**config.mk**
```make
export PLATFORM = asap7
export DESIGN_NAME = program_load_sequencer_flat
export DESIGN_NICKNAME = d
export VERILOG_FILES = /design/src/rtl/program_load_sequencer_if.sv /design/src/rtl/program_load_sequencer.sv /design/src/flat_wrapper.sv
export SDC_FILE = /design/constraint.sdc
export NUM_CORES = 1
export LEC_CHECK = 0
export ABC_AREA = 1
export BUFFER_PORTS_ARGS = -buffer_cell BUFx4_ASAP7_75t_R
export CAP_MARGIN = 40
export CORE_UTILIZATION = 45
export CORNER = TC
export CTS_CLUSTER_DIAMETER = 5
export CTS_CLUSTER_SIZE = 25
export DETAILED_ROUTE_END_ITERATION = 8
export PLACE_DENSITY = 0.67
export REMOVE_ABC_BUFFERS = 1
export SYNTH_ARGS = -nofsm -noshare
export SYNTH_HDL_FRONTEND = slang
export SYNTH_SLANG_ARGS = --single-unit
```
**constraint.sdc**
```tcl
# times in ps, capacitances in fF
create_clock -name clock -period 590 [get_ports clock]
set_clock_uncertainty 15 [all_clocks]
set_input_delay 88.5 -clock clock [delete_from_list [all_inputs] [get_ports clock]]
set_output_delay 88.5 -clock clock [all_outputs]
set_load 1 [all_outputs]
```
**src/rtl/program_load_sequencer_if.sv**
```systemverilog
// Loader/sequencer bus: byte stream in, imem write port and run control out.
// master = loader/PC side (drives start, bytes, finished); slave = sequencer.
interface program_load_sequencer_if #(
  parameter int ADDR_WIDTH = 8
);
  logic                  startProgramLoading;
  logic [7:0]            byteIn;
  logic                  byteValid;
  logic                  byteReady;
  logic [ADDR_WIDTH-1:0] imemAddr;
  logic [31:0]           imemData;
  logic                  imemWe;
  logic                  programLoaded;
  logic                  programStart;
  logic                  programFinished;
  logic [ADDR_WIDTH:0]   wordCount;
  logic                  loadError;

  modport master (
    output startProgramLoading, byteIn, byteValid,
    output programFinished,
    input  byteReady, imemAddr, imemData, imemWe,
    input  programLoaded, programStart, wordCount,
    input  loadError
  );

  modport slave (
    input  startProgramLoading, byteIn, byteValid,
    input  programFinished,
    output byteReady, imemAddr, imemData, imemWe,
    output programLoaded, programStart, wordCount,
    output loadError
  );
endinterface

```
**src/rtl/program_load_sequencer.sv**
```systemverilog
// Program load sequencer: parses N(16b BE) + N BE words into imem, then runs.
// Ports: clock, reset (async low), bus (slave). Macro PROGRAM_CHECKSUM_EN adds XOR trailer.
module program_load_sequencer #(
  parameter int ADDR_WIDTH = 8,
  parameter int MAX_WORDS  = 256
) (
  input logic clock,
  input logic reset,
  program_load_sequencer_if.slave bus
);

  typedef enum logic [3:0] {
    S_IDLE, S_HDR, S_LOAD, S_WRITE, S_CHK,
    S_READY, S_RUN, S_DONE, S_ERROR
  } state_t;

  localparam logic [16:0] LP_MAX = 17'(MAX_WORDS);

  state_t                r_state;
  state_t                w_next;
  logic                  r_hdr_hi;
  logic [15:0]           r_n;
  logic [1:0]            r_bcnt;
  logic [31:0]           r_word;
  logic [ADDR_WIDTH:0]   r_count;
`ifdef PROGRAM_CHECKSUM_EN
  logic [7:0]            r_xsum;
`endif

  logic                  w_xfer;
  logic                  w_idle_like;
  logic                  w_start;
  logic [15:0]           w_hdr_n;
  logic                  w_hdr_bad;
  logic [ADDR_WIDTH:0]   w_cnt_inc;
  logic                  w_last;

  assign w_xfer      = bus.byteValid & bus.byteReady;
  assign w_idle_like = (r_state == S_IDLE)  || (r_state == S_READY) ||
                       (r_state == S_RUN)   || (r_state == S_DONE)  ||
                       (r_state == S_ERROR);
  assign w_start     = bus.startProgramLoading & w_idle_like;
  assign w_hdr_n     = {r_n[15:8], bus.byteIn};
  assign w_hdr_bad   = (w_hdr_n == 16'd0) || ({1'b0, w_hdr_n} > LP_MAX);
  assign w_cnt_inc   = r_count + 1'b1;
  // count after this write vs. header length
  assign w_last      = (32'(w_cnt_inc) == 32'(r_n));

  always_ff @(posedge clock or negedge reset) begin
    if (!reset) r_state <= S_IDLE;
    else        r_state <= w_next;
  end

  always_comb begin
    w_next = r_state;
    unique case (r_state)
      S_IDLE, S_DONE, S_ERROR: begin
        if (w_start) w_next = S_HDR;
      end
      S_READY: w_next = w_start ? S_HDR : S_RUN;
      S_RUN: begin
        if (w_start)                  w_next = S_HDR;
        else if (bus.programFinished) w_next = S_DONE;
      end
      S_HDR: begin
        if (w_xfer && r_hdr_hi)
          w_next = w_hdr_bad ? S_ERROR : S_LOAD;
      end
      S_LOAD: begin
        if (w_xfer && r_bcnt == 2'd3) w_next = S_WRITE;
      end
      S_WRITE: begin
`ifdef PROGRAM_CHECKSUM_EN
        w_next = w_last ? S_CHK : S_LOAD;
`else
        w_next = w_last ? S_READY : S_LOAD;
`endif
      end
      S_CHK: begin
`ifdef PROGRAM_CHECKSUM_EN
        if (w_xfer)
          w_next = (bus.byteIn == r_xsum) ? S_READY : S_ERROR;
`else
        w_next = S_ERROR;
`endif
      end
      default: w_next = S_IDLE;
    endcase
  end

  always_ff @(posedge clock or negedge reset) begin
    if (!reset) begin
      r_hdr_hi <= 1'b0;
      r_n      <= '0;
      r_bcnt   <= '0;
      r_word   <= '0;
      r_count  <= '0;
`ifdef PROGRAM_CHECKSUM_EN
      r_xsum   <= '0;
`endif
    end else if (w_start) begin
      r_hdr_hi <= 1'b0;
      r_bcnt   <= '0;
      r_count  <= '0;
`ifdef PROGRAM_CHECKSUM_EN
      r_xsum   <= '0;
`endif
    end else if (r_state == S_HDR && w_xfer) begin
      if (!r_hdr_hi) r_n[15:8] <= bus.byteIn;
      else           r_n[7:0]  <= bus.byteIn;
      r_hdr_hi <= ~r_hdr_hi;
    end else if (r_state == S_LOAD && w_xfer) begin
      r_word <= {r_word[23:0], bus.byteIn};
      r_bcnt <= r_bcnt + 2'd1;
`ifdef PROGRAM_CHECKSUM_EN
      r_xsum <= r_xsum ^ bus.byteIn;
`endif
    end else if (r_state == S_WRITE) begin
      r_count <= w_cnt_inc;
    end
  end

  assign bus.byteReady     = (r_state == S_HDR) || (r_state == S_LOAD) ||
                             (r_state == S_CHK);
  assign bus.imemWe        = (r_state == S_WRITE);
  assign bus.imemAddr      = r_count[ADDR_WIDTH-1:0];
  assign bus.imemData      = r_word;
  assign bus.wordCount     = r_count;
  assign bus.programLoaded = (r_state == S_READY) || (r_state == S_RUN) ||
                             (r_state == S_DONE);
  assign bus.programStart  = (r_state == S_RUN);
  assign bus.loadError     = (r_state == S_ERROR);

endmodule

```
**src/flat_wrapper.sv**
```systemverilog
// flat-port wrapper written by rule: the top's interface ports become plain ports
module program_load_sequencer_flat 
#(
  parameter int ADDR_WIDTH = 8,
  parameter int MAX_WORDS  = 256
)
  (clock, reset, bus_startProgramLoading, bus_byteIn, bus_byteValid, bus_programFinished, bus_byteReady, bus_imemAddr, bus_imemData, bus_imemWe, bus_programLoaded, bus_programStart, bus_wordCount, bus_loadError);
  program_load_sequencer_if #(.ADDR_WIDTH(ADDR_WIDTH)) bus_i ();
  input logic clock;
  input logic reset;
  input wire logic [$bits(bus_i.startProgramLoading)-1:0] bus_startProgramLoading;
  input wire logic [$bits(bus_i.byteIn)-1:0] bus_byteIn;
  input wire logic [$bits(bus_i.byteValid)-1:0] bus_byteValid;
  input wire logic [$bits(bus_i.programFinished)-1:0] bus_programFinished;
  output wire logic [$bits(bus_i.byteReady)-1:0] bus_byteReady;
  output wire logic [$bits(bus_i.imemAddr)-1:0] bus_imemAddr;
  output wire logic [$bits(bus_i.imemData)-1:0] bus_imemData;
  output wire logic [$bits(bus_i.imemWe)-1:0] bus_imemWe;
  output wire logic [$bits(bus_i.programLoaded)-1:0] bus_programLoaded;
  output wire logic [$bits(bus_i.programStart)-1:0] bus_programStart;
  output wire logic [$bits(bus_i.wordCount)-1:0] bus_wordCount;
  output wire logic [$bits(bus_i.loadError)-1:0] bus_loadError;
  assign bus_i.startProgramLoading = bus_startProgramLoading;
  assign bus_i.byteIn = bus_byteIn;
  assign bus_i.byteValid = bus_byteValid;
  assign bus_i.programFinished = bus_programFinished;
  assign bus_byteReady = bus_i.byteReady;
  assign bus_imemAddr = bus_i.imemAddr;
  assign bus_imemData = bus_i.imemData;
  assign bus_imemWe = bus_i.imemWe;
  assign bus_programLoaded = bus_i.programLoaded;
  assign bus_programStart = bus_i.programStart;
  assign bus_wordCount = bus_i.wordCount;
  assign bus_loadError = bus_i.loadError;
  program_load_sequencer #(.ADDR_WIDTH(ADDR_WIDTH), .MAX_WORDS(MAX_WORDS)) u_core (.clock(clock), .reset(reset), .bus(bus_i));
endmodule
```
## Word level (Yosys, flattened, before mapping)

Index checks and enable logic that the tools add are counted.

- Register bits after elaboration: 64
- Latch bits: 0
- Bits in writable memories: 0
- ROM bits: 0
- Bits of input ports: 13
- Logic and storage cells: 74
- Memories kept: 0

- Add/subtract/negate cells: 2
- $mul: 0
- Divide/modulo/power cells: 0
- Order comparisons: 1
- Equal/unequal tests: 16
- Shift operators: 0
- Muxes and demuxes: 18
- Bitwise logic cells: 5
- Reductions and logical operators: 25

Operator list:

| operator | number |
|---|---|
| two-way mux 9 bit | 4 |
| case mux 4 bit (7 select lines) | 1 |
| two-way mux 4 bit | 6 |
| == test 4 x 3 -> 1 bit, second input constant | 4 |
| == test 9 x 16 -> 1 bit | 1 |
| greater-than comparator 16 x 9 -> 1 bit, second input constant | 1 |
| zero test 16 bit | 1 |
| AND reduction 3 bit | 4 |
| inequality test 2 x 1 -> 1 bit, second input constant | 5 |
| adder 9 x 1 -> 9 bit, second input constant | 1 |
| logical OR 1 bit | 9 |
| == test 4 x 2 -> 1 bit, second input constant | 2 |
| two-way mux 2 bit | 3 |
| two-way mux 3 bit | 2 |
| nonzero test 2 bit | 3 |
| == test 4 x 1 -> 1 bit, second input constant | 1 |
| == test 4 bit, second input constant | 1 |
| logical AND 1 bit | 4 |
| zero test 4 bit | 1 |
| AND reduction 4 bit | 1 |
| inequality test 3 x 2 -> 1 bit, second input constant | 1 |
| inverter 1 bit | 3 |
| OR reduction 3 bit | 1 |
| adder 2 x 1 -> 2 bit, second input constant | 1 |
| 4 further kinds | 6 |

## Longest topological paths before layout

Gate-level depths: netlist of the first run.

- Word-level depth: 8
- Gate-level depth with buffers: 11
- Gate-level depth less buffers: 11

## Least setup slack after synthesis of the first run

OpenSTA, ideal clock, no wires.

- Path kind: reg2reg
- Start: register u_core.r_count[0] (netlist: u_core.bus.wordCount[0])
- End: register u_core.r_state[0]
- Library setup time: 23.4 ps
- Data arrival time: 264.3 ps
- Slack: 287.3 ps
- Cell stages (with the launch flop): 11
- Clock period less this slack: 302.7 ps
- Cell sequence: DFFASRHQNx1 -> NOR2x2 -> NAND2x2 -> NOR2x2 -> NAND2x2 -> NOR2x2 -> OAI21x1 -> NAND2x1 -> NOR2x1 -> NAND3x1 -> AOI21x1

- Cells in the longest elaborated chain, start to end: 4

RTL lines:

| element | line | text |
|---|---|---|
| start, declared | program_load_sequencer.sv:25 | `logic [ADDR_WIDTH:0] r_count;` |
| start signal, assigned | program_load_sequencer.sv:119 | `r_count <= w_cnt_inc;` |
| adder 9 x 1 -> 9 bit | program_load_sequencer.sv:45 | `assign w_cnt_inc = r_count + 1'b1;` |
| == test 9 x 16 -> 1 bit | program_load_sequencer.sv:47 | `assign w_last = (32'(w_cnt_inc) == 32'(r_n));` |
| two-way mux 3 bit | program_load_sequencer.sv:76 | `w_next = w_last ? S_READY : S_LOAD;` |
| case mux 4 bit (7 select lines) | program_load_sequencer.sv:56 | `unique case (r_state)` |
| end signal, assigned | program_load_sequencer.sv:51 | `else r_state <= w_next;` |
| end, declared | program_load_sequencer.sv:19 | `state_t r_state;` |

Every way passes these cells.
A chain may end at the register's enable or synchronous reset.

## Final worst setup path of the first run

- Start: register u_core.r_state[0]
- End: output bus_imemWe

- Cells in the longest elaborated chain, start to end: 1

RTL lines:

| element | line | text |
|---|---|---|
| == test 4 x 2 -> 1 bit | program_load_sequencer.sv:125 | `assign bus.imemWe = (r_state == S_WRITE);` |
| end, declared | flat_wrapper.sv:18 | `output wire logic [$bits(bus_i.imemWe)-1:0] bus_imemWe;` |

Every way passes these cells.

==> metrics.cfg, run 1 <==
[status]
status = finished, final reports clean

[route]
wl_m4_um = 62
post_drt_via_cell_ratio = 5.91
drt_pass1_iterations = 3
routed_wirelength_um = 905
drc_errors = 0
ant_nets = 0
first_iter_violations = 81
m3_length_um = 433
wl_m2_um = 376
via_count = 3450
routedWlPerCell_um = 1.55

[clock_network]
hold_buffers = 0
cts_buffer_depth = 2
cts_tree = built
cts_root_buffer = BUFx4
numCtsBuffers = 9
cts_setup_buffers = 0
cts.htree.levels = 3
cts.sinks = 64
path_clk_slew_ps = 22
cts_resized = 0
clk_latency_ps = 62

[global_route]
grt_pass1_vias = 3318
grt_pass1_wl_um = 1520
grt_usage = 0.0714
grt_max_degree = 65
grt_overflow = 0

[floorplanning]
die_y_um = 12.7
fp.coreArea_um2 = 113
ios = 67
floorplan.rows = 39
die_w_um = 12.7
start_util = 0.460
dieArea_um2 = 162

[yosys]
yosys-top-cells-count = 71 x NOR2x1, 64 x DFFASRHQNx1, 63 x INVx1, 56 x AO21x1, 20 x AND3x1
ys_seq_area_frac = 0.468
netlist_area_um2 = 51.8
ys_ff_latch = 64
postSynthCellCount = 381
ys_warn_count = 1
syn_avg_cell_area_um2 = 0.136
synth.lib_cells_used.distinct = 28
synth_top_area_frac = 0.468
yosysMostFrequentCell = NOR2x1
ys_async_sr_fraction = 1.00
synthFlopType = DFFASRHQNx1
yosysTopAreaCell = DFFASRHQNx1
synthTopCellsByArea = DFFASRHQNx1 47%, NOR2x1 12%, AO21x1 9.5%

[sta]
tns_ps = 0
report.final.slew_viol_count = 0
period_share = 0.690
hold_violations = 0
post-route-min-period_ps = 407
rsz0062_at_grt = false
fmaxAchievable_ghz = 2.45
worst_pin_slew_ps = 166
setup_violations = 0
max-slew-margin-rel = 0.482

[flow_run]
maxCapViolCount = 0

[critical_path]
r2r_end = u_core.bus.imemData[6]$_DFFE_PN0P_
start_kind = flop
worstPathArrival_ps = 304
critical_path_class = flop to output pin
worstRegToRegCells = 7
crit_fanout = 9
startpoint = u_core.r_state[0]$_DFFE_PN0P_
crit_required_ps = 487
crit_path_end_kind = output pin
r2r_start = u_core.r_state[1]$_DFFE_PN0P_
reg2reg_slack_ps = 254

[final_layout]
antenna_cells = 0
fillers = 635
layout.nets = 516
fin_cells = 584
area_growth_pct = 23.0
drive_gt1_frac = 0.221

[worst_hold_path]
hold_path.class = input port to async pin

[place]
port-buffer-count = 66
gp_congestion = 0.515
dp.final_hpwl_um = 686
place_inst = 570

[power]
peakVddDrop_mv = 4.25
p_leak_nw = 43.4
power_density_nw_per_um2 = 11000

critical path, stage by stage (launching register included):
cell and delay (ps):
DFFASRHQNx1 86, NOR2x1 50, INVx1 32, NOR2x1 34, BUFx4 39
stage by stage:
| step | hold WS [ps] | instance area, um2 | utilization | setup slack [ps] | power [mW] |
|---|---|---|---|---|---|
| floorplan | 52.2 | 52.7 | - | 112 | 0.512 |
| global placement | 55.4 | 61.8 | 0.549 | 234 | 0.612 |
| detailed placement | 56.1 | 62.1 | 0.552 | 254 | 0.617 |
| CTS | 40.5 | 63.8 | 0.566 | 185 | 0.708 |
| global route | 37.3 | 63.8 | 0.566 | 168 | 0.734 |
| finish | 36.5 | 63.8 | 0.566 | 183 | 0.704 |
sequential cells by signal, indices dropped and copies added, names as in the netlist:
name	flops
u_core.r_bcnt	2
u_core.bus.wordCount	9
u_core.r_hdr_hi	1
u_core.r_state	4
u_core.r_n	16
u_core.bus.imemData	32
cell type report:
class,instances,area (um2),share of cell area
inverters,69,3.11,0.0487
clock inverters,2,0.160,0.00252
well taps,78,2.27,0.0357
clock buffers,12,1.47,0.0231
multi-input cells,227,22.5,0.354
tie cells,64,2.80,0.0439
flip-flops and latches,64,24.3,0.381
repair buffers,68,7.14,0.112
per-layer routing:
metal / track usage / vias to the layer above / part of all wire
M7: 0 / - / 0
M3: 0.139 / 165 / 0.48
M1: - / 1370 / -
M5: 0.0250 / 0 / 0.035
M6: 0 / 0 / 0
M2: 0.164 / 1867 / 0.42
M4: 0.0237 / 48 / 0.069
worst max-delay path by stage:
stage	slack (ps)	endpoint	cells after the start
after CTS	185	bus_imemWe	4
after global placement	234	u_core.r_bcnt[1]$_DFFE_PN0P_	7
after detailed placement	254	bus_imemWe	4
after floorplan	112	u_core.r_bcnt[1]$_DFFE_PN0P_	6
final	183	bus_imemWe	4
after global routing	168	bus_imemWe	4
kinds of logic after synthesis:
| logic type | Yosys count | share of synthesized area |
|---|---|---|
| XOR/XNOR | 10 | 0.0312 |
| buffers and inverters | 89 | 0.0959 |
| AO/OA/AOI/OAI | 85 | 0.160 |
| AND/OR/NAND/NOR | 132 | 0.244 |
| other | 1 | 0.000844 |
| flip-flops | 64 | 0.468 |
cells in the final DEF (no fill, tap or decap), types with 2 or more instances in the layout:
master        n
AND2x2        6
AND3x1       20
AO21x1       56
AO32x1        8
AOI21x1       9
BUFx4        75
BUFx8         2
DFFASRHQNx1  64
INVx1        63
INVx2         6
NAND2x1      14
NAND2x2       3
NAND3x1       8
NOR2x1       71
NOR2x2        3
OA21x2        2
OAI21x1       9
OR3x1         3
TIEHIx1      64
XNOR2x2       2
XOR2x2        7
power breakdown:
group	leakage, nW	total, mW	switching [mW]	internal [mW]
Clock	2.04	0.0924	0.0452	0.0472
Sequential	10.7	0.257	0.0544	0.203
Combinational	30.6	0.354	0.166	0.189
(Power assumes the default switching activity.)
==> inputs of run 2 (changes only) <==
--- a/config.mk
+++ b/config.mk
@@ -5,7 +5,7 @@
 export SDC_FILE = /design/constraint.sdc
 export NUM_CORES = 1
 export LEC_CHECK = 0
-export ABC_AREA = 1
+export ABC_AREA = 0
 export BUFFER_PORTS_ARGS = -buffer_cell BUFx4_ASAP7_75t_R
 export CAP_MARGIN = 40
 export CORE_UTILIZATION = 45
@@ -13,7 +13,7 @@
 export CTS_CLUSTER_DIAMETER = 5
 export CTS_CLUSTER_SIZE = 25
 export DETAILED_ROUTE_END_ITERATION = 8
-export PLACE_DENSITY = 0.67
+export PLACE_DENSITY = 0.68
 export REMOVE_ABC_BUFFERS = 1
 export SYNTH_ARGS = -nofsm -noshare
 export SYNTH_HDL_FRONTEND = slang
==> constraint.sdc (replaced) <==
# times in ps, capacitances in fF
create_clock -name clock -period 390 [get_ports clock]
set_clock_uncertainty 15 [all_clocks]
set_input_delay 58.5 -clock clock [delete_from_list [all_inputs] [get_ports clock]]
set_output_delay 58.5 -clock clock [all_outputs]
set_load 1 [all_outputs]
==> metrics.cfg, run 2 <==
[global_route]
grt_overflow = 0
grt_pass1_vias = 3281
grt_max_degree = 65
grt_pass1_wl_um = 1550
grt_usage = 0.0738

[clock_network]
cts_tree = built
cts_buffer_depth = 2
cts.sinks = 64
cts_root_buffer = BUFx2
cts.htree.levels = 3
clk_latency_ps = 65
numCtsBuffers = 9
path_clk_slew_ps = 34

[worst_hold_path]
hold_path.class = input port to async pin

[power]
peakVddDrop_mv = 7.29
switching_share = 0.348
p_leak_nw = 43.9
internal_power_uw = 694
seqPwrFrac = 0.338
power_frac_comb = 0.547
p_clk_frac = 0.115
power_density_nw_per_um2 = 17100
power_switching_uw = 370

[critical_path]
crit_fanout = 12
critical_path_class = flop to output pin
crit_required_ps = 317
crit_path_end_kind = output pin
start_kind = flop
worstRegToRegCells = 6
worstPathArrival_ps = 289

[floorplanning]
fp.coreArea_um2 = 108
floorplan.rows = 38
start_util = 0.468
dieArea_um2 = 159
ios = 67
die_w_um = 12.6
die_y_um = 12.6

[yosys]
yosysMostFrequentCell = DFFASRHQNx1
synthFlopType = DFFASRHQNx1
yosys-top-cells-count = 64 x DFFASRHQNx1, 52 x AO21x1, 51 x INVx1, 39 x OA21x2, 24 x BUFx2
yosysTopAreaCell = DFFASRHQNx1
syn_avg_cell_area_um2 = 0.142
ys_seq_area_frac = 0.480
synth_top_area_frac = 0.480
ys_async_sr_fraction = 1.00
synthTopCellsByArea = DFFASRHQNx1 48%, AO21x1 9.0%, OA21x2 7.9%
postSynthCellCount = 356
netlist_area_um2 = 50.5
ys_warn_count = 1
ys_ff_latch = 64
synth.lib_cells_used.distinct = 33

[sta]
report.final.slew_viol_count = 0
rsz0062_at_grt = false
post-route-min-period_ps = 363
hold_violations = 0
period_share = 0.930
max-slew-margin-rel = 0.470
fmaxAchievable_ghz = 2.76
worst_pin_slew_ps = 169
setup_violations = 0

[place]
port-buffer-count = 66
dp.final_hpwl_um = 655
gp_congestion = 0.527
place_inst = 535

[route]
post_drt_via_cell_ratio = 6.28
first_iter_violations = 69
drt_pass1_iterations = 3
drc_errors = 0
routedWlPerCell_um = 1.68
via_count = 3502
ant_nets = 0
routed_wirelength_um = 939

[final_layout]
antenna_cells = 0
fillers = 601
drive_gt1_frac = 0.351
area_growth_pct = 23.0
largest_register_ffs = 32
multi_input_area_um2 = 21.3
fin_cells = 558
final_cell_mix = 66 x BUFx4, 64 x DFFASRHQNx1, 64 x TIEHIx1
seqCellArea_um2 = 24.3
final_common_cell = BUFx4
final_util = 0.575
layout.nets = 490

[flow_run]
maxCapViolCount = 0

[status]
status = finished, final reports clean

## run 2: changes by cell type after synthesis, sizes merged, moves of 6 or more
cell / previous run / this run
XOR2: 8 / 2
INV: 69 / 51
AND3: 20 / 13
OR3: 3 / 10
AOI21: 9 / 3
OA21: 2 / 39
XNOR2: 2 / 17
NAND3: 8 / 0
AO32: 8 / 1
BUF: 20 / 33
NOR2: 74 / 17
## run 2: kinds of logic (layout without fill, tap and decap cells)
group / after synthesis / count (layout) / synth area share
xor gates and xnor gates: 19 / 19 / 0.0606
other: 1 / 64 / 0.000866
and+or+nand+nor: 78 / 78 / 0.142
buffers and inverters: 84 / 147 / 0.0972
DFF: 64 / 64 / 0.480
AOI/OAI and AO/OA: 110 / 110 / 0.219
## run 2: repair_timing
action,4_1_cts,5_1_grt
gates resized for setup,0,1
setup buffers,1,0
hold endpoints to repair,0,6
setup endpoints to repair,1,1
hold buffers,0,6
## run 2: routing by layer
layer | wire length (um) | track usage | up-vias
M4 | 62 | 0.0210 | 56
M1 | - | - | 1336
M6 | 0 | 0 | 0
M2 | 357 | 0.167 | 1917
M3 | 476 | 0.144 | 193
M5 | 42 | 0.0326 | 0
M7 | 0 | 0 | -
## run 2: metrics by stage
stage	total power, mW	TNS, ps	area, um2	worst slack, ps	hold WS, ps
after floorplan	0.777	-1024	50.6	-76.9	22.3
after detailed placement	0.949	0	60.2	42.1	51.9
after global placement	0.945	0	60.2	46.7	51.1
final	1.06	0	62.1	27.2	0.796
after CTS	1.07	0	61.7	1.07	1.69
after global routing	1.11	0	62.1	13.6	1.08
## run 2: path summary, 6_finish.rpt
kind	startpoint	endpoint	slack [ps]
worst max-delay path	u_core.r_state[3]$_DFFE_PN0P_	bus_imemWe	27
worst min-delay path	reset	u_core.bus.wordCount[8]$_DFFE_PN0P_	0.8
worst max register to register	u_core.bus.wordCount[2]$_DFFE_PN0P_	u_core.r_state[0]$_DFFE_PN0P_	39
worst min register to register	u_core.bus.wordCount[8]$_DFFE_PN0P_	u_core.bus.wordCount[8]$_DFFE_PN0P_	48
max in group asynchronous	reset	u_core.r_bcnt[1]$_DFFE_PN0P_	310
min in group clock	bus_byteIn[3]	u_core.r_n[11]$_DFFE_PN0P_	6
## run 2: area by class of cell
cell class / count / area share
multi-input combinational: 207 / 0.343
sequential: 64 / 0.390
tie: 64 / 0.0450
tap: 76 / 0.0357
clock inverter: 4 / 0.00516
inverter: 51 / 0.0361
clock buffer: 12 / 0.0178
timing repair buffer: 80 / 0.127
## run 2: worst max-delay path: stages (launching register included)
cell and delay (ps):
DFFASRHQNx1 81, INVx1 31, OR4x1 47, INVx2 29
BUFx4 36
## run 2: power groups by stage
| stage | clock network [mW] | logic, mW | registers, mW |
|---|---|---|---|
| global route | 0.130 | 0.614 | 0.365 |
| floorplan | 0 | 0.407 | 0.370 |
| global placement | 0 | 0.575 | 0.369 |
| detailed placement | 0 | 0.579 | 0.370 |
| CTS | 0.124 | 0.586 | 0.360 |
| finish | 0.122 | 0.583 | 0.360 |
